This design was run with modified .lib files in place of the original ASAP7 PDK's. Gate delays, capacitances and power were changed (see the excerpt below), so these are not the results of the original ASAP7. The PDK's .lef, .gds and wire RC files are unchanged.

File: src/rtl/rv_exwb.sv
// Execute/writeback stage: retires ALU and mul/div results to the register file,
// stalls upstream while a mul/div is outstanding and aborts it on timeout.
module rv_exwb #(
  parameter int unsigned TMO_CYC = 64
) (
  input  logic        clk,
  input  logic        xreset,
  input  logic        rdy,
  input  logic        ex_valid,
  input  logic        ex_wen,
  input  logic [4:0]  ex_rd,
  input  logic        flush,
  input  logic [31:0] rwdat,
  input  logic [31:0] rwdatx,
  input  logic        mulop,
  input  logic        cmpl,
  input  logic [4:0]  id_rs1,
  input  logic [4:0]  id_rs2,
  output logic        stall,
  output logic        hz,
  output logic        wb_we,
  output logic [4:0]  wb_rd,
  output logic [31:0] wb_dat,
  output logic        tmo_err
);

  localparam int unsigned REG_W = 5;
  localparam int unsigned DAT_W = 32;
  localparam int unsigned CNT_W = 8;
  localparam logic [CNT_W-1:0] TMO_LIM = CNT_W'(TMO_CYC);

  typedef enum logic {
    S_IDLE = 1'b0,
    S_BUSY = 1'b1
  } state_e;

  state_e             state_q, state_d;
  logic [REG_W-1:0]   pend_rd_q, pend_rd_d;
  logic               pend_wen_q, pend_wen_d;
  logic               pend_kill_q, pend_kill_d;
  logic [CNT_W-1:0]   busy_cnt_q, busy_cnt_d;
  logic               wb_we_q, wb_we_d;
  logic [REG_W-1:0]   wb_rd_q, wb_rd_d;
  logic [DAT_W-1:0]   wb_dat_q, wb_dat_d;
  logic               tmo_err_q, tmo_err_d;

  logic issue;
  logic at_limit;
  logic pend_live;
  logic stall_core;

  assign issue     = ex_valid & ~flush;
  assign at_limit  = (busy_cnt_q == TMO_LIM);
  // A pending op only produces a real write if it targets a non-zero rd and was not squashed.
  assign pend_live = pend_wen_q & ~pend_kill_q & (pend_rd_q != '0);

  always_ff @(posedge clk or negedge xreset) begin
    if (!xreset) begin
      state_q     <= S_IDLE;
      pend_rd_q   <= '0;
      pend_wen_q  <= 1'b0;
      pend_kill_q <= 1'b0;
      busy_cnt_q  <= '0;
      wb_we_q     <= 1'b0;
      wb_rd_q     <= '0;
      wb_dat_q    <= '0;
      tmo_err_q   <= 1'b0;
    end else begin
      state_q     <= state_d;
      pend_rd_q   <= pend_rd_d;
      pend_wen_q  <= pend_wen_d;
      pend_kill_q <= pend_kill_d;
      busy_cnt_q  <= busy_cnt_d;
      wb_we_q     <= wb_we_d;
      wb_rd_q     <= wb_rd_d;
      wb_dat_q    <= wb_dat_d;
      tmo_err_q   <= tmo_err_d;
    end
  end

  // Next-state and writeback logic; with rdy low every register simply holds.
  always_comb begin
    state_d     = state_q;
    pend_rd_d   = pend_rd_q;
    pend_wen_d  = pend_wen_q;
    pend_kill_d = pend_kill_q;
    busy_cnt_d  = busy_cnt_q;
    wb_we_d     = wb_we_q;
    wb_rd_d     = wb_rd_q;
    wb_dat_d    = wb_dat_q;
    tmo_err_d   = tmo_err_q;
    stall_core  = 1'b0;

    unique case (state_q)
      S_IDLE: begin
        stall_core = issue & mulop & ~cmpl;
        if (rdy) begin
          wb_we_d = 1'b0;
          if (issue) begin
            if (!mulop || cmpl) begin
              wb_we_d  = ex_wen & (ex_rd != '0);
              wb_rd_d  = ex_rd;
              wb_dat_d = mulop ? rwdatx : rwdat;
            end else begin
              state_d     = S_BUSY;
              pend_rd_d   = ex_rd;
              pend_wen_d  = ex_wen;
              pend_kill_d = 1'b0;
              busy_cnt_d  = CNT_W'(1);
            end
          end
        end
      end
      S_BUSY: begin
        stall_core = ~cmpl & ~at_limit;
        if (rdy) begin
          wb_we_d = 1'b0;
          if (cmpl) begin
            state_d  = S_IDLE;
            wb_we_d  = pend_live & ~flush;
            wb_rd_d  = pend_rd_q;
            wb_dat_d = rwdatx;
          end else if (at_limit) begin
            state_d   = S_IDLE;
            tmo_err_d = 1'b1;
          end else begin
            busy_cnt_d = busy_cnt_q + CNT_W'(1);
            if (flush) begin
              pend_kill_d = 1'b1;
            end
          end
        end
      end
      default: begin
        state_d = S_IDLE;
      end
    endcase
  end

  // Held-off write pulse is masked while the pipeline is frozen; stall is quiet in reset.
  assign wb_we   = wb_we_q & rdy;
  assign wb_rd   = wb_rd_q;
  assign wb_dat  = wb_dat_q;
  assign tmo_err = tmo_err_q;
  assign stall   = xreset & (~rdy | stall_core);
  assign hz      = (state_q == S_BUSY) & pend_live &
                   ((id_rs1 == pend_rd_q) | (id_rs2 == pend_rd_q));

endmodule

File: config.mk
export PLATFORM = asap7
export DESIGN_NAME = rv_exwb
export DESIGN_NICKNAME = d
export VERILOG_FILES = /design/src/rtl/rv_exwb.sv
export SDC_FILE = /design/constraint.sdc
export NUM_CORES = 1
export LEC_CHECK = 0
export BC_NLDM_LIB_FILES = /design/modified/asap7sc7p5t_AO_RVT_FF_nldm_211120.lib /design/modified/asap7sc7p5t_INVBUF_RVT_FF_nldm_220122.lib /design/modified/asap7sc7p5t_OA_RVT_FF_nldm_211120.lib /design/modified/asap7sc7p5t_SIMPLE_RVT_FF_nldm_211120.lib /design/modified/asap7sc7p5t_SEQ_RVT_FF_nldm_220123.lib
export BUFFER_PORTS_ARGS = -buffer_cell BUFx4_ASAP7_75t_R
export CAP_MARGIN = 10
export CORE_MARGIN = 1.2
export CORE_UTILIZATION = 35
export CORNER = BC
export CTS_BUF_LIST = BUFx4_ASAP7_75t_R BUFx8_ASAP7_75t_R
export DETAILED_ROUTE_END_ITERATION = 7
export SLEW_MARGIN = 20
export SYNTH_ARGS = -nofsm -noshare
export SYNTH_HDL_FRONTEND = slang
export SYNTH_SLANG_ARGS = --single-unit
File: constraint.sdc
# times in ps, capacitances in fF
create_clock -name clk -period 270 [get_ports clk]
set_input_delay 54 -clock clk [delete_from_list [all_inputs] [get_ports clk]]
set_output_delay 54 -clock clk [all_outputs]
set_load 2 [all_outputs]
File: asap7_excerpts/config.mk
# From asap7/config.mk (excerpt)
# The design's config.mk overrides what is set with ?=.
export DONT_USE_CELLS          = *x1p*_ASAP7* *xp*_ASAP7*
export DONT_USE_CELLS          += SDF* ICG*
export PLACE_DENSITY ?= 0.60
export MIN_ROUTING_LAYER       ?= M2
export MIN_CLK_ROUTING_LAYER   ?= M4
export MAX_ROUTING_LAYER       ?= M7
File: asap7_excerpts/tech.lef
# From asap7/lef/asap7_tech_1x_201209.lef (excerpt)
LAYER M1
  TYPE ROUTING ;
  DIRECTION VERTICAL ;
  PITCH 0.036 ;
  WIDTH 0.018 ;
END M1
LAYER M2
  TYPE ROUTING ;
  DIRECTION HORIZONTAL ;
  WIDTH 0.018 ;
  PITCH 0.045 0.036 ;
END M2
LAYER M3
  TYPE ROUTING ;
  DIRECTION VERTICAL ;
  PITCH 0.036 ;
  WIDTH 0.018 ;
END M3
LAYER M4
  TYPE ROUTING ;
  DIRECTION HORIZONTAL ;
  PITCH 0.048 ;
  WIDTH 0.024 ;
END M4
LAYER M5
  TYPE ROUTING ;
  DIRECTION VERTICAL ;
  PITCH 0.048 ;
  WIDTH 0.024 ;
END M5
LAYER M6
  TYPE ROUTING ;
  DIRECTION HORIZONTAL ;
  PITCH 0.064 ;
  WIDTH 0.032 ;
END M6
LAYER M7
  TYPE ROUTING ;
  DIRECTION VERTICAL ;
  PITCH 0.064 ;
  WIDTH 0.032 ;
  TYPE ROUTING ;
  DIRECTION VERTICAL ;
END M7
# From asap7/lef/asap7sc7p5t_28_R_1x_220121a.lef (excerpt)
SITE asap7sc7p5t
  CLASS CORE ;
  SIZE 0.054 BY 0.270 ;
END asap7sc7p5t
File: asap7_excerpts/setRC.tcl
# From asap7/setRC.tcl (excerpt)
# kohm/um and fF/um, for estimates until the routed wires are extracted.
set_layer_rc -layer M2 -resistance 4.62311E-02 -capacitance 1.84542E-01
set_layer_rc -layer M3 -resistance 3.63251E-02 -capacitance 1.53955E-01
set_layer_rc -layer M4 -resistance 2.03083E-02 -capacitance 1.89434E-01
set_layer_rc -layer M5 -resistance 1.93005E-02 -capacitance 1.71593E-01
set_layer_rc -layer M6 -resistance 1.18619E-02 -capacitance 1.76146E-01
set_layer_rc -layer M7 -resistance 1.25311E-02 -capacitance 1.47030E-01
set_wire_rc -signal -resistance 3.23151E-02 -capacitance 1.73323E-01
set_wire_rc -clock -resistance 5.13971E-02 -capacitance 1.44549E-01
File: asap7_excerpts/modified/cells.lib
/* modified .lib: these are not the original PDK's values */
/* An excerpt, not the whole library; the values are the modified ones that the flow read. It holds,
   for a selection of cell families, the type with the most total area after synthesis (run 1). Some
   cells of the worst setup path after layout (run 1) are included. Delay tables are given for some
   arcs of that path, cut to the rows and columns near its slews and loads. Of an arc's conditions,
   only those that set its delay on the path are kept. The other tables are samples, cut to their
   first index points. All files have the units and conditions of the first. Other cells, attributes
   and tables are omitted. */
/* /design/modified/asap7sc7p5t_AO_RVT_FF_nldm_211120.lib (modified) */
library (asap7sc7p5t_AO_RVT_FF_nldm_211120) {
  delay_model : table_lookup;
  capacitive_load_unit (1,ff);
  leakage_power_unit : "1pW";
  time_unit : "1ps";
  voltage_unit : "1V";
  nom_voltage : 0.77;
  lu_table_template (delay_template_7x7_x1) {
    variable_1 : input_net_transition;
    variable_2 : total_output_net_capacitance;
  }
  power_lut_template (power_template_7x7_x1) {
    variable_1 : input_transition_time;
    variable_2 : total_output_net_capacitance;
  }
  cell (AO21x1_ASAP7_75t_R) {
    area : 0.08748;
    leakage_power () {
      value : 106.62;
    }
    pin (Y) {
      direction : output;
      function : "(A1 * A2) + (B)";
      internal_power () {
        related_pin : "B";
        when : "(!A1 * !A2)";
        rise_power (power_template_7x7_x1) {
          index_1 ("5, 10");
          index_2 ("0.72, 1.44");
          values ( \
            "0.1283, 0.134336", \
            "0.122139, 0.127106" \
          );
        }
      }
    }
    pin (A1) {
      direction : input;
      capacitance : 0.886611;
      rise_capacitance : 0.886611;
      fall_capacitance : 0.874584;
    }
    pin (A2) {
      direction : input;
      capacitance : 0.906867;
      rise_capacitance : 0.906867;
      fall_capacitance : 0.906621;
    }
    pin (B) {
      direction : input;
      capacitance : 0.907282;
      rise_capacitance : 0.89635;
      fall_capacitance : 0.907282;
    }
  }
  cell (AOI21x1_ASAP7_75t_R) {
    area : 0.11664;
    pin (Y) {
      direction : output;
      function : "(!A1 * !B) + (!A2 * !B)";
      timing () {
        related_pin : "A2";
        timing_sense : negative_unate;
        timing_type : combinational;
        cell_rise (delay_template_7x7_x1) {
          index_1 ("20, 40, 80");
          index_2 ("0.72, 1.44, 2.88");
          values ( \
            "11.0079, 13.2757, 17.4334", \
            "13.7144, 16.4617, 21.2997", \
            "17.6824, 21.1597, 27.2134" \
          );
        }
      }
    }
    pin (A1) {
      direction : input;
      capacitance : 1.7729;
      rise_capacitance : 1.74929;
      fall_capacitance : 1.7729;
    }
    pin (A2) {
      direction : input;
      capacitance : 1.55837;
      rise_capacitance : 1.55704;
      fall_capacitance : 1.55837;
    }
    pin (B) {
      direction : input;
      capacitance : 1.77552;
      rise_capacitance : 1.77552;
      fall_capacitance : 1.77196;
    }
  }
}
/* /design/modified/asap7sc7p5t_INVBUF_RVT_FF_nldm_220122.lib (modified) */
library (asap7sc7p5t_INVBUF_RVT_FF_nldm_211120) {
  lu_table_template (delay_template_7x7_x1) {
    variable_1 : input_net_transition;
    variable_2 : total_output_net_capacitance;
  }
  cell (BUFx2_ASAP7_75t_R) {
    area : 0.0729;
    leakage_power () {
      value : 85.239;
    }
    pin (Y) {
      direction : output;
      function : "A";
    }
    pin (A) {
      direction : input;
      capacitance : 0.623205;
      rise_capacitance : 0.623205;
      fall_capacitance : 0.622842;
    }
  }
  cell (BUFx4f_ASAP7_75t_R) {
    area : 0.11664;
    pin (Y) {
      direction : output;
      function : "A";
      timing () {
        related_pin : "A";
        timing_sense : positive_unate;
        timing_type : combinational;
        cell_rise (delay_template_7x7_x1) {
          index_1 ("10, 20");
          index_2 ("2.88, 5.76, 11.52");
          values ( \
            "18.4548, 21.5074, 26.9797", \
            "21.963, 25.024, 30.4722" \
          );
        }
      }
    }
    pin (A) {
      direction : input;
      capacitance : 1.17715;
      rise_capacitance : 1.17715;
      fall_capacitance : 1.17654;
    }
  }
  cell (INVx1_ASAP7_75t_R) {
    area : 0.04374;
    leakage_power () {
      value : 35.5517;
    }
    pin (Y) {
      direction : output;
      function : "!A";
      timing () {
        related_pin : "A";
        timing_sense : negative_unate;
        timing_type : combinational;
        cell_rise (delay_template_7x7_x1) {
          index_1 ("5, 10");
          index_2 ("0.72, 1.44, 2.88");
          values ( \
            "6.641, 9.16615, 14.1108", \
            "8.53086, 11.3164, 16.2388" \
          );
        }
      }
    }
    pin (A) {
      direction : input;
      capacitance : 0.765762;
      rise_capacitance : 0.765719;
      fall_capacitance : 0.765762;
    }
  }
}
/* /design/modified/asap7sc7p5t_OA_RVT_FF_nldm_211120.lib (modified) */
library (asap7sc7p5t_OA_RVT_FF_nldm_211120) {
  lu_table_template (delay_template_7x7_x1) {
    variable_1 : input_net_transition;
    variable_2 : total_output_net_capacitance;
  }
  power_lut_template (power_template_7x7_x1) {
    variable_1 : input_transition_time;
    variable_2 : total_output_net_capacitance;
  }
  cell (OA21x2_ASAP7_75t_R) {
    area : 0.10206;
    leakage_power () {
      value : 140.888;
    }
    pin (Y) {
      direction : output;
      function : "(A1 * B) + (A2 * B)";
      timing () {
        related_pin : "A1";
        timing_sense : positive_unate;
        timing_type : combinational;
        cell_rise (delay_template_7x7_x1) {
          index_1 ("5, 10");
          index_2 ("1.44, 2.88, 5.76");
          values ( \
            "17.8315, 20.7166, 25.6586", \
            "19.4977, 22.3835, 27.3216" \
          );
        }
      }
      internal_power () {
        related_pin : "B";
        when : "(!A1 * A2)";
        rise_power (power_template_7x7_x1) {
          index_1 ("5, 10");
          index_2 ("1.44, 2.88, 5.76");
          values ( \
            "0.30954, 0.323865, 0.339828", \
            "0.301129, 0.314503, 0.331314" \
          );
        }
      }
    }
    pin (A1) {
      direction : input;
      capacitance : 0.636908;
      rise_capacitance : 0.628424;
      fall_capacitance : 0.636908;
    }
    pin (A2) {
      direction : input;
      capacitance : 0.667945;
      rise_capacitance : 0.667945;
      fall_capacitance : 0.667874;
    }
    pin (B) {
      direction : input;
      capacitance : 0.655411;
      rise_capacitance : 0.655411;
      fall_capacitance : 0.64813;
    }
  }
}
/* /design/modified/asap7sc7p5t_SIMPLE_RVT_FF_nldm_211120.lib (modified) */
library (asap7sc7p5t_SIMPLE_RVT_FF_nldm_250407) {
  lu_table_template (delay_template_7x7) {
    variable_1 : input_net_transition;
    variable_2 : total_output_net_capacitance;
  }
  cell (AND3x1_ASAP7_75t_R) {
    area : 0.08748;
    cell_leakage_power : 49.6514;
    leakage_power () {
      value : 49.6514;
    }
    pin (Y) {
      direction : output;
      function : "(A * B * C)";
      timing () {
        related_pin : "A";
        timing_sense : positive_unate;
        timing_type : combinational;
        cell_rise (delay_template_7x7) {
          index_1 ("5, 10, 20");
          index_2 ("0.72, 1.44");
          values ( \
            "15.2327, 17.7084", \
            "16.4471, 18.909", \
            "18.8543, 21.3291" \
          );
        }
      }
    }
    pin (A) {
      direction : input;
      capacitance : 0.620656;
      rise_capacitance : 0.619801;
      fall_capacitance : 0.620656;
    }
    pin (B) {
      direction : input;
      capacitance : 0.581825;
      rise_capacitance : 0.581825;
      fall_capacitance : 0.571212;
    }
    pin (C) {
      direction : input;
      capacitance : 0.613146;
      rise_capacitance : 0.613146;
      fall_capacitance : 0.601804;
    }
  }
  cell (NAND2x1_ASAP7_75t_R) {
    area : 0.08748;
    cell_leakage_power : 44.5439;
    leakage_power () {
      value : 44.5439;
    }
    pin (Y) {
      direction : output;
      function : "(!A) + (!B)";
      timing () {
        related_pin : "A";
        timing_sense : negative_unate;
        timing_type : combinational;
        cell_rise (delay_template_7x7) {
          index_1 ("5, 10, 20");
          index_2 ("0.72, 1.44");
          values ( \
            "8.76308, 11.0256", \
            "10.6152, 12.8913", \
            "13.8926, 16.6007" \
          );
        }
      }
    }
    pin (A) {
      direction : input;
      capacitance : 1.02503;
      rise_capacitance : 1.02503;
      fall_capacitance : 0.993044;
    }
    pin (B) {
      direction : input;
      capacitance : 1.02652;
      rise_capacitance : 1.02499;
      fall_capacitance : 1.02652;
    }
  }
  cell (NOR2x1_ASAP7_75t_R) {
    area : 0.08748;
    cell_leakage_power : 51.3776;
    leakage_power () {
      value : 51.3776;
    }
    pin (Y) {
      direction : output;
      function : "(!A * !B)";
      timing () {
        related_pin : "A";
        timing_sense : negative_unate;
        timing_type : combinational;
        cell_rise (delay_template_7x7) {
          index_1 ("5, 10");
          index_2 ("0.72, 1.44, 2.88");
          values ( \
            "8.03138, 10.2675, 14.6409", \
            "9.47399, 11.7814, 16.1768" \
          );
        }
      }
    }
    pin (A) {
      direction : input;
      capacitance : 1.547;
      rise_capacitance : 1.4949;
      fall_capacitance : 1.547;
    }
    pin (B) {
      direction : input;
      capacitance : 1.56795;
      rise_capacitance : 1.56795;
      fall_capacitance : 1.56517;
    }
  }
  cell (OR5x1_ASAP7_75t_R) {
    area : 0.11664;
    cell_leakage_power : 49.6115;
    leakage_power () {
      value : 49.6115;
    }
    pin (Y) {
      direction : output;
      function : "(A) + (B) + (C) + (D) + (E)";
      timing () {
        related_pin : "E";
        timing_sense : positive_unate;
        timing_type : combinational;
        cell_fall (delay_template_7x7) {
          index_1 ("5, 10");
          index_2 ("0.72, 1.44, 2.88");
          values ( \
            "40.6457, 44.7416, 51.3872", \
            "41.7236, 45.8093, 52.4689" \
          );
        }
      }
    }
    pin (A) {
      direction : input;
      capacitance : 0.805623;
      rise_capacitance : 0.805623;
      fall_capacitance : 0.802919;
    }
    pin (B) {
      direction : input;
      capacitance : 0.741919;
      rise_capacitance : 0.725739;
      fall_capacitance : 0.741919;
    }
    pin (C) {
      direction : input;
      capacitance : 0.739073;
      rise_capacitance : 0.722108;
      fall_capacitance : 0.739073;
    }
    pin (D) {
      direction : input;
      capacitance : 0.73965;
      rise_capacitance : 0.721367;
      fall_capacitance : 0.73965;
    }
    pin (E) {
      direction : input;
      capacitance : 0.797542;
      rise_capacitance : 0.778095;
      fall_capacitance : 0.797542;
    }
  }
  cell (TIEHIx1_ASAP7_75t_R) {
    area : 0.04374;
    cell_leakage_power : 0.795658;
    leakage_power () {
      value : 0.795658;
    }
    pin (H) {
      direction : output;
      function : "1";
    }
  }
  cell (XNOR2x2_ASAP7_75t_R) {
    area : 0.16038;
    cell_leakage_power : 131.21;
    leakage_power () {
      value : 131.21;
    }
    pin (Y) {
      direction : output;
      function : "(A * B) + (!A * !B)";
      timing () {
        related_pin : "B";
        timing_sense : negative_unate;
        timing_type : combinational;
        when : "!A";
        cell_fall (delay_template_7x7) {
          index_1 ("40, 80");
          index_2 ("1.44, 2.88, 5.76");
          values ( \
            "26.0694, 28.2771, 31.9093", \
            "29.2511, 31.4421, 35.0895" \
          );
        }
      }
    }
    pin (A) {
      direction : input;
      capacitance : 1.32033;
      rise_capacitance : 1.31251;
      fall_capacitance : 1.32033;
    }
    pin (B) {
      direction : input;
      capacitance : 1.23749;
      rise_capacitance : 1.23749;
      fall_capacitance : 1.12022;
    }
  }
}
/* /design/modified/asap7sc7p5t_SEQ_RVT_FF_nldm_220123.lib (modified) */
library (asap7sc7p5t_SEQ_RVT_FF_nldm_220123) {
  lu_table_template (delay_template_7x7) {
    variable_1 : input_net_transition;
    variable_2 : total_output_net_capacitance;
  }
  power_lut_template (passive_power_template_7x1) {
    variable_1 : input_transition_time;
  }
  cell (DFFASRHQNx1_ASAP7_75t_R) {
    area : 0.37908;
    leakage_power () {
      value : 123.936;
    }
    pin (QN) {
      direction : output;
      function : "IQN";
      timing () {
        related_pin : "CLK";
        timing_sense : non_unate;
        timing_type : rising_edge;
        cell_rise (delay_template_7x7) {
          index_1 ("20, 40, 80");
          index_2 ("2.88, 5.76");
          values ( \
            "50.0357, 59.6179", \
            "53.9247, 63.5062", \
            "59.0197, 68.5954" \
          );
        }
      }
    }
    pin (CLK) {
      direction : input;
      capacitance : 0.493089;
      rise_capacitance : 0.493089;
      fall_capacitance : 0.492899;
      internal_power () {
        when : "(!D * !RESETN * !SETN * !QN)";
        rise_power (passive_power_template_7x1) {
          index_1 ("5, 10, 20");
          values ( \
            "0.311085, 0.306584, 0.302224" \
          );
        }
      }
    }
    pin (D) {
      direction : input;
      capacitance : 0.61096;
      rise_capacitance : 0.61096;
      fall_capacitance : 0.608101;
    }
    pin (RESETN) {
      direction : input;
      capacitance : 0.786851;
      rise_capacitance : 0.786851;
      fall_capacitance : 0.784297;
    }
    pin (SETN) {
      direction : input;
      capacitance : 1.14117;
      rise_capacitance : 1.13887;
      fall_capacitance : 1.14117;
    }
    ff (IQN,IQNN) {
      clear : "!SETN";
      clocked_on : "CLK";
      next_state : "!D";
      preset : "!RESETN";
    }
  }
}
The following results are with the modified .lib, not the original.
* The excerpt's cells in the synthesized netlist (run 1)
** Cells by type
- DFFASRHQNx1 :: number 55, total area 20.849 µm²
- OA21x2 :: number 42, total area 4.287 µm²
- AO21x1 :: number 45, total area 3.937 µm²
- NAND2x1 :: number 40, total area 3.499 µm²
- AND3x1 :: number 35, total area 3.062 µm²
- INVx1 :: number 48, total area 2.100 µm²
- XNOR2x2 :: number 11, total area 1.764 µm²
- BUFx2 :: number 17, total area 1.239 µm²
- NOR2x1 :: number 14, total area 1.225 µm²
- OR5x1 :: number 6, total area 0.700 µm²
- BUFx4f :: number 2, total area 0.233 µm²
- AOI21x1 :: number 1, total area 0.117 µm²
- TIEHIx1 :: number 1, total area 0.044 µm²
- types not in the excerpt (19) :: number 47, total area 5.555 µm²
- total :: number 364, total area 48.610 µm²

* Worst setup path after layout (run 1), arc by arc
With extracted wires. A load is pins plus wire; the timer also models wire resistance, so a delay can differ from the table's value at that load.
** Launch
- Path kind :: register -> output
- Launch clock arrival :: 59.7 ps
** Arc by arc
- DFFASRHQNx1 :: pins CLK to QN, transitions rise to rise, input wire delay 0.0 ps, input slew 29.4 ps, output load 4.97 fF, cell delay 58.3 ps
- XNOR2x2 :: pins B to Y, transitions rise to fall, input wire delay 1.2 ps, input slew 41.1 ps, output load 0.90 fF, cell delay 25.3 ps
- OR5x1 :: pins E to Y, transitions fall to fall, input wire delay 0.1 ps, input slew 6.5 ps, output load 1.84 fF, cell delay 46.8 ps
- AOI21x1 :: pins A2 to Y, transitions fall to rise, input wire delay 0.2 ps, input slew 23.0 ps, output load 1.23 fF, cell delay 13.1 ps
- BUFx4f :: pins A to Y, transitions rise to rise, input wire delay 0.1 ps, input slew 18.1 ps, output load 2.55 fF, cell delay 20.8 ps
** At the end point
- Data arrival time :: 225.9 ps
- Data required time :: 216.0 ps
- Path slack :: -9.9 ps

The following results are with the modified .lib, not the original.
==> flow_metrics.py, run 1 <==
metrics = {
    "run_status": {
        "status": "complete, but fails checks",
        "violations": "negative setup slack",
    },
    "logic_synthesis": {
        "synth_warnings": 1,
        "synth_area_um2": 48.61,
        "syn_inst": 364,
        "ys_seq_elements": 55,
        "yosysUniqueCellTypes": 32,
        "syn_avg_cell_area_um2": 0.1335,
        "ys_seq_area_frac": 0.4289,
    },
    "critical_path": {
        "critPathBufInv": 1,
        "startpoint_type": "register",
        "max_stage_delay_ps": 58,
        "cp_top_family": "flip-flops",
        "slowest_stage": "DFFASRHQNx1",
        "end_kind": "output port",
        "crit_type": "register to output port",
        "crit_chain": "XNOR2x2 -> OR5x1 -> AOI21x1 -> BUFx4f",
        "crit_path_max_fanout": 4,
        "cp_num_cells": 4,
        "cp.required_ps": 216,
        "arrival_ps": 226,
        "r2r_slack_ps": 35,
        "worstRegToRegCells": 6,
    },
    "place": {
        "portBuffers": 127,
        "dp.final_hpwl_um": 887.3,
        "routabilityCongestion": 0.5510,
        "placed_cells": 613,
    },
    "cts": {
        "cts_max_level": 2,
        "insertion_delay_ps": 60,
        "cts.sinks": 55,
        "cts_root_buf": "BUFx4",
        "cts_buffers": 5,
        "clk_pin_slew_ps": 30,
        "cts_buffer_depth": 2,
        "cts_hold_buf": 0,
        "cts_tree": "done",
    },
    "pwr": {
        "powerDensity_mw_per_mm2": 18580,
        "p_total_mw": 1.241,
        "power.leakage_nw": 33.46,
        "ir_worst_vdd_uv": 5342,
    },
    "floorplanning": {
        "core_area_um2": 136.0,
        "die_w_um": 14.18,
        "dieHeight_um": 14.18,
        "die-area_um2": 201.2,
        "ios": 128,
        "num_rows": 43,
        "start_util": 0.3573,
    },
    "layout": {
        "drive_above_1_share": 0.4142,
        "final_cell_mix": "BUFx4 (130), DFFASRHQNx1 (55), TIEHIx1 (55)",
        "instances_no_fill": 634,
        "nNetsFinal": 635,
        "layout_commonest_cell": "BUFx4",
        "synthToLayoutAreaGrowth_pct": 37.40,
        "num-fill-cells": 767,
        "antenna_cells": 0,
    },
    "worst_hold_path": {
        "hold_depth": 2,
        "hp-class": "primary input to register",
    },
    "global_routing": {
        "grt_first_pass_wirelength_um": 1809,
        "grt_pass1_vias": 3676,
        "grt_remaining_overflow": 0,
        "grt_max_degree": 56,
        "grt_usage": 0.06972,
    },
    "timing": {
        "min_period_over_period": 1.037,
        "fmax_ghz": 3.572,
        "finalWorstSetupSlack_ps": -9.917,
        "setup_viol": 2,
        "final_hold_viol_count": 0,
        "grt_setup_unrepaired": "yes",
        "max_slew.worst_pin.slew_ps": 163.5,
        "finalCriticalPeriod_ps": 279.9,
        "finClkSkew_ps": 4.097,
        "maxSlewHeadroom": 0.4891,
        "drv_slew": 0,
    },
    "detailed_routing": {
        "postRouteAntennaNets": 0,
        "wl_m2_um": 484,
        "dr_wl_m3_um": 512,
        "via_count": 3906,
        "vias_per_cell": 6.161,
        "wl_um": 1169,
        "top_layer": "M5",
        "wl_m4_um": 118,
        "routedWlPerCell_um": 1.844,
        "drt_iter0_markers": 70,
        "dr.pass1.iters": 2,
        "drc": 0,
    },
    "flow_run": {
        "drv_cap": 0,
    },
}
## synthesized netlist by cell type
| library cell | number | area share |
|---|---|---|
| AND2x2 | 3 | 0.0054 |
| AND3x1 | 35 | 0.063 |
| AND4x1 | 3 | 0.0063 |
| AND5x1 | 1 | 0.0024 |
| AND5x2 | 1 | 0.0060 |
| AO21x1 | 45 | 0.081 |
| AO221x1 | 1 | 0.0030 |
| AO32x1 | 1 | 0.0024 |
| AOI211x1 | 2 | 0.0072 |
| AOI21x1 | 1 | 0.0024 |
| AOI22x1 | 1 | 0.0030 |
| BUFx2 | 17 | 0.025 |
| BUFx3 | 4 | 0.0072 |
| BUFx4f | 2 | 0.0048 |
| BUFx6f | 7 | 0.021 |
| DFFASRHQNx1 | 55 | 0.43 |
| INVx1 | 48 | 0.043 |
| INVx2 | 3 | 0.0036 |
| INVx4 | 1 | 0.0018 |
| NAND2x1 | 40 | 0.072 |
| NAND2x2 | 1 | 0.0030 |
| NOR2x1 | 14 | 0.025 |
| OA211x2 | 1 | 0.0024 |
| OA21x2 | 42 | 0.088 |
| OA31x2 | 1 | 0.0045 |
| OAI21x1 | 5 | 0.012 |
| OR3x1 | 4 | 0.0072 |
| OR4x1 | 6 | 0.013 |
| OR5x1 | 6 | 0.014 |
| TIEHIx1 | 1 | 0.00090 |
| XNOR2x2 | 11 | 0.036 |
| XOR2x2 | 1 | 0.0033 |
## path summary, 6_finish.rpt
path | endpoint | from
setup / recovery | hz | pend_rd_q[3]
hold / removal | pend_wen_q | ex_wen
setup reg to reg | wb_dat[5] | state_q
hold reg to reg | busy_cnt_q[7] | busy_cnt_q[7]
max in group asynchronous | wb_dat[2] | xreset
min in group asynchronous | pend_kill_q | xreset
## sequential cells by signal (all words and copies together) (netlist names)
| name | flops |
|---|---|
| wb_dat | 32 |
| busy_cnt_q | 8 |
| pend_rd_q | 5 |
| wb_rd | 5 |
| pend_kill_q | 1 |
| pend_wen_q | 1 |
| state_q | 1 |
| tmo_err | 1 |
| wb_we_q | 1 |
## stage by stage
| step | area (µm²) | setup slack [ps] | hold slack [ps] | TNS [ps] | utilization |
|---|---|---|---|---|---|
| 2_1_floorplan | 50.97 | 46.14 | 37.27 | 0 | - |
| 3_3_place_gp | 64.84 | 25.49 | 42.29 | 0 | 0.4766 |
| 3_5_place_dp | 64.84 | 24.68 | 42.01 | 0 | 0.4766 |
| 4_1_cts | 66.21 | -18.28 | 16.35 | -31.73 | 0.4867 |
| 5_1_grt | 66.79 | -14.62 | 14.93 | -27.75 | 0.4909 |
| 6_report | 66.79 | -9.917 | 17.07 | -15.22 | 0.4909 |
## where the power goes
group | switching, mW | internal (mW) | total (mW)
clock network | 0.0960 | 0.0624 | 0.158
logic | 0.229 | 0.412 | 0.642
registers | 0.0729 | 0.368 | 0.441
total | 0.398 | 0.843 | 1.24
## final cells by class
cell class / instances / area (µm²) / share of cell area
sequential: 55 / 20.85 / 0.3122
tap: 86 / 2.508 / 0.03755
inverter: 52 / 2.377 / 0.03558
clock buffer: 5 / 0.5103 / 0.007640
timing repair buffer: 153 / 15.47 / 0.2316
clock inverter: 2 / 0.1458 / 0.002183
multi-input combinational: 226 / 22.53 / 0.3373
tie: 55 / 2.406 / 0.03602
## cells by family (layout without fill, tap and decap cells)
kind of cell / Yosys count / after routing / share of synthesized area
AND/OR/NAND/NOR: 114 / 114 / 0.2175
AO/OA/AOI/OAI: 100 / 100 / 0.2061
flip-flops: 55 / 55 / 0.4289
other: 1 / 55 / 0.0008998
buffers and inverters: 82 / 212 / 0.1071
XOR/XNOR: 12 / 12 / 0.03959
## timing repair
item | CTS | global route
setup buffers | 8 | 6
gates resized for setup | 1 | 3
endpoints found under the setup margin | 2 | 2
pin swaps | 5 | 6
## layer usage
metal / track usage / vias up
M5: 0.02088 / 0
M1: - / 1510
M7: 0 / -
M3: 0.1285 / 240
M6: 0 / 0
M4: 0.02356 / 60
M2: 0.1696 / 2096
No activity file was read; power rests on OpenSTA's default activity.
==> run 2, diff against run 1 <==
MAX_ROUTING_LAYER = M5   (was unset)
The following results are with the modified .lib, not the original.
==> run 2 against run 1 <==
The run still ends with negative setup slack unresolved. Register-to-register slack hardly changed. Die area stayed put. Hold slack better by 0.27 ps. Sequential share of layout area stayed put. Critical path depth stayed put. Clock power hardly changed. Non-clock buffer count stayed put. Sequential cell count stayed put. Global-route usage is 2.1 points higher. Sequential power hardly changed. Maximum frequency is 0.21% higher. Critical path type unchanged. Largest cell class unchanged.
==> flow_metrics.py, run 2 (synthesis results as in run 1) <==
metrics = {
    "critical_path": {
        "max_stage_delay_ps": 58,
        "r2r_end": "wb_dat[7]",
        "r2r_slack_ps": 36,
        "worstRegToRegCells": 6,
        "slowest_stage": "DFFASRHQNx1",
        "end_kind": "output port",
        "critPathBufInv": 1,
        "startpoint_type": "register",
        "arrival_ps": 225,
        "crit_chain": "XNOR2x2 -> OR5x1 -> AOI21x1 -> BUFx4f",
        "cp_top_family": "flip-flops",
        "crit_type": "register to output port",
        "crit_path_max_fanout": 4,
        "r2r-start": "state_q",
        "cp.required_ps": 216,
    },
    "timing": {
        "fmax_ghz": 3.580,
        "holdWs_ps": 17.34,
        "maxSlewHeadroom": 0.4683,
        "fin_tns_setup_ps": -12.97,
        "drv_slew": 0,
        "final_hold_viol_count": 0,
        "finalWorstSetupSlack_ps": -9.334,
        "min_period_over_period": 1.035,
        "grt_setup_unrepaired": "yes",
        "setup_viol": 2,
        "finClkSkew_ps": 4.164,
        "finalCriticalPeriod_ps": 279.3,
        "max_slew.worst_pin.slew_ps": 170.1,
    },
    "floorplanning": {
        "dieHeight_um": 14.18,
        "die-area_um2": 201.2,
        "core_area_um2": 136.0,
        "ios": 128,
        "start_util": 0.3573,
        "die_w_um": 14.18,
        "num_rows": 43,
    },
    "layout": {
        "final_cell_mix": "BUFx4 (130), DFFASRHQNx1 (55), TIEHIx1 (55)",
        "synthToLayoutAreaGrowth_pct": 37.40,
        "utilization": 0.4909,
        "instances_no_fill": 634,
        "num-fill-cells": 749,
        "nNetsFinal": 635,
        "antenna_cells": 0,
        "design_area_um2": 66.79,
        "drive_above_1_share": 0.4142,
        "largest_reg_flops": 32,
        "layout_commonest_cell": "BUFx4",
    },
    "worst_hold_path": {
        "min_from": "ex_wen",
        "hold_depth": 2,
        "holdPathEnd": "pend_wen_q",
        "hp-class": "primary input to register",
    },
    "cts": {
        "cts_tree": "done",
        "cts_buffers": 5,
        "insertion_delay_ps": 60,
        "clk_pin_slew_ps": 29,
        "cts.sinks": 55,
        "cts_max_level": 2,
        "cts_root_buf": "BUFx4",
        "cts_buffer_depth": 2,
    },
    "pwr": {
        "p_total_mw": 1.241,
        "internal_power_mw": 0.8429,
        "pwr-share-clk": 0.127,
        "pwr-share-comb": 0.518,
        "seqPwrFrac": 0.355,
        "powerDensity_mw_per_mm2": 18590,
        "power.leakage_nw": 33.47,
        "swShare": 0.3210,
        "netSwitchingPower_mw": 0.3985,
        "ir_worst_vdd_uv": 5461,
    },
    "place": {
        "portBuffers": 127,
        "post_dp_cell_area_um2": 64.84,
        "dp.final_hpwl_um": 896.2,
        "dp_worst_setup_slack_ps": 24.37,
        "routabilityCongestion": 0.5937,
        "placed_cells": 613,
    },
    "global_routing": {
        "grt_pass1_vias": 3599,
        "grt_first_pass_wirelength_um": 1804,
        "grt_usage": 0.09095,
        "grt_max_degree": 56,
        "grt_remaining_overflow": 0,
    },
    "run_status": {
        "status": "complete, but fails checks",
        "violations": "negative setup slack",
    },
    "detailed_routing": {
        "vias_per_cell": 6.167,
        "dr.pass1.iters": 2,
        "routedWlPerCell_um": 1.866,
        "drc": 0,
        "wl_um": 1183,
        "via_count": 3910,
        "drt_iter0_markers": 120,
        "postRouteAntennaNets": 0,
    },
    "flow_run": {
        "drv_cap": 0,
    },
}
[run 2: area by class of cell]
cell class	count	area [µm²]	share of cell area
Multi-Input combinational cell	226	22.53	0.3373
Sequential cell	55	20.85	0.3122
Timing Repair Buffer	153	15.47	0.2316
Tap cell	86	2.508	0.03755
Tie cell	55	2.406	0.03602
Inverter	52	2.377	0.03558
Clock buffer	5	0.5103	0.007640
Clock inverter	2	0.1458	0.002183
[run 2: what timing repair did]
item / in CTS / in global routing
setup buffers: 7 / 7
hold endpoints to repair: 0 / 0
endpoints found under the setup margin: 2 / 2
gates resized for setup: 2 / 2
hold buffers: 0 / 0
pin swaps: 5 / 7
[run 2: how the worst max path moves through the flow]
stage	startpoint	slack, ps	cells past startpoint	to
after floorplan	busy_cnt_q[4]	46	6	stall
after global placement	mulop	25	6	stall
after detailed placement	flush	24	7	wb_dat[7]
after CTS	pend_rd_q[3]	-19	4	hz
after global routing	pend_rd_q[3]	-15	4	hz
final	pend_rd_q[3]	-9	4	hz
[run 2: power by group through the flow]
stage | Clock [mW] | Combinational [mW] | Sequential (mW)
after CTS | 0.162 | 0.624 | 0.446
final | 0.158 | 0.643 | 0.441
after global routing | 0.170 | 0.667 | 0.447
after detailed placement | 0 | 0.587 | 0.466
after floorplan | 0 | 0.399 | 0.439
after global placement | 0 | 0.583 | 0.466
[run 2: per-layer routing]
layer  vias to the layer above  track usage  wire length, µm
M1                        1510            -                -
M2                        2087       0.1699              487
M3                         251       0.1266              514
M4                          62      0.02496              123
M5                           0      0.02193               58
M6                           0            -                0
M7                           -            -                0
==> run 3, diff against run 2 <==
CTS_CLUSTER_DIAMETER = 40   (was unset)
clock period = 280 ps   (was 270 ps; I/O delays follow)
The following results are with the modified .lib, not the original.
==> run 3 against run 2 <==
The run still ends with negative setup slack unresolved. Critical path depth unchanged. Power decreased by 3.4%. Hold slack improved by 1.5 ps. Core utilization decreased by 0.14 points. Routed wire length decreased by 1.9%. Clock skew decreased by 0.29 ps. Highest routed layer unchanged. First-iteration DRC count decreased by 18%. Sequential power decreased by 4%. Cell count decreased by 0.16%.
==> flow_metrics.py, run 3 (synthesis results as in run 1) <==
metrics = {
    "run_status": {
        "status": "complete, but fails checks",
        "violations": "negative setup slack",
    },
    "layout": {
        "design_area_um2": 66.60,
        "multi_input_area_um2": 22.53,
        "seq_area_um2": 20.85,
        "largest_reg_flops": 32,
        "nNetsFinal": 634,
        "final_cell_mix": "BUFx4 (131), DFFASRHQNx1 (55), TIEHIx1 (55)",
        "num-fill-cells": 757,
        "drive_above_1_share": 0.4113,
        "synthToLayoutAreaGrowth_pct": 37.01,
        "layout_commonest_cell": "BUFx4",
        "antenna_cells": 0,
    },
    "timing": {
        "drv_slew": 0,
        "finClkSkew_ps": 3.878,
        "holdWs_ps": 18.88,
        "min_period_over_period": 1.007,
        "grt_setup_unrepaired": "yes",
        "finalCriticalPeriod_ps": 282.0,
        "finalWorstSetupSlack_ps": -2.024,
        "maxSlewHeadroom": 0.4705,
        "max_slew.worst_pin.slew_ps": 169.4,
        "setup_viol": 1,
        "fmax_ghz": 3.546,
        "final_hold_viol_count": 0,
    },
    "pwr": {
        "pwr-share-clk": 0.133,
        "power.leakage_nw": 33.10,
        "p_total_mw": 1.200,
        "ir_worst_vdd_uv": 5714,
        "powerDensity_mw_per_mm2": 18010,
        "pwr-share-comb": 0.515,
        "seqPwrFrac": 0.352,
        "internal_power_mw": 0.8205,
        "netSwitchingPower_mw": 0.3792,
        "swShare": 0.3161,
    },
    "worst_hold_path": {
        "min_from": "ex_wen",
        "hp-class": "primary input to register",
        "holdPathEnd": "pend_wen_q",
        "hold_depth": 2,
    },
    "detailed_routing": {
        "drc": 0,
        "postRouteAntennaNets": 0,
        "vias_per_cell": 6.077,
        "via_count": 3847,
        "dr.pass1.iters": 4,
        "drt_iter0_markers": 98,
        "wl_um": 1160,
        "routedWlPerCell_um": 1.833,
    },
    "global_routing": {
        "grt_remaining_overflow": 0,
        "grt_first_pass_wirelength_um": 1799,
        "grt_pass1_vias": 3683,
        "grt_max_degree": 56,
        "grt_usage": 0.09199,
    },
    "floorplanning": {
        "die-area_um2": 201.2,
        "num_rows": 43,
        "ios": 128,
        "start_util": 0.3573,
        "core_area_um2": 136.0,
        "dieHeight_um": 14.18,
        "die_w_um": 14.18,
    },
    "place": {
        "dp.final_hpwl_um": 865.7,
        "routabilityCongestion": 0.5813,
        "post_dp_cell_area_um2": 64.63,
        "portBuffers": 127,
    },
    "cts": {
        "cts_buffer_depth": 2,
        "cts_root_buf": "BUFx4",
        "cts_hold_buf": 0,
        "cts.sinks": 55,
        "cts_tree": "done",
        "cts_max_level": 2,
        "clk_pin_slew_ps": 27,
        "cts_buffers": 5,
        "insertion_delay_ps": 61,
    },
    "critical_path": {
        "cp.required_ps": 224,
        "crit_type": "register to output port",
        "crit_path_max_fanout": 5,
        "worstRegToRegCells": 5,
        "end_kind": "output port",
        "startpoint_type": "register",
        "r2r_slack_ps": 43,
        "r2r_end": "wb_dat[0]",
        "r2r-start": "state_q",
        "arrival_ps": 226,
    },
    "flow_run": {
        "drv_cap": 0,
    },
}
## run 3: power groups by stage
| stage | Combinational (mW) | Clock [mW] | Sequential [mW] |
|---|---|---|---|
| floorplan | 0.385 | 0 | 0.423 |
| detailed placement | 0.563 | 0 | 0.448 |
| finish | 0.618 | 0.159 | 0.423 |
| global route | 0.643 | 0.171 | 0.428 |
| global placement | 0.560 | 0 | 0.448 |
| CTS | 0.615 | 0.165 | 0.424 |
## run 3: metrics by stage
stage	worst slack (ps)	std cells	utilization	TNS (ps)
after floorplan	54.14	418	-	0
after global placement	31.68	612	0.4751	0
after detailed placement	30.48	612	0.4751	0
after CTS	-8.277	631	0.4881	-8.277
after global routing	-10.34	633	0.4896	-15.16
final	-2.024	633	0.4896	-2.024
## run 3: worst max-delay path, stage by stage, from the launching register on
cell and delay [ps]:
DFFASRHQNx1 60, XNOR2x2 25, OR5x1 46, AOI21x1 13, BUFx4f 21
## run 3: layout make-up
| type | instances | area share |
|---|---|---|
| multi-input cells | 226 | 0.3382 |
| flip-flops and latches | 55 | 0.3130 |
| repair buffers | 152 | 0.2292 |
| well taps | 86 | 0.03765 |
| tie cells | 55 | 0.03612 |
| inverters | 52 | 0.03546 |
| clock buffers | 6 | 0.009194 |
| clock inverters | 1 | 0.001095 |
## run 3: worst max path at each step
stage                   from     to  slack, ps
2_1_floorplan  busy_cnt_q[4]  stall         54
3_3_place_gp           mulop  stall         32
3_5_place_dp           mulop  stall         30
4_1_cts         pend_rd_q[2]     hz         -8
5_1_grt         pend_rd_q[2]     hz        -10
6_report        pend_rd_q[2]     hz         -2
## run 3: what timing repair did
action / 4_1_cts / 5_1_grt
resized for setup: 2 / 1
pin swaps: 7 / 0
setup endpoints to repair: 2 / 2
setup buffers: 12 / 2
## run 3: metal layers
metal,vias up,global-route usage,part of all wire,routed length [µm]
M1,1508,-,-,-
M2,2056,0.1659,0.41,472
M3,220,0.1296,0.44,514
M4,63,0.03015,0.10,121
M5,0,0.02151,0.045,52
M6,0,-,0,0
M7,-,-,0,0
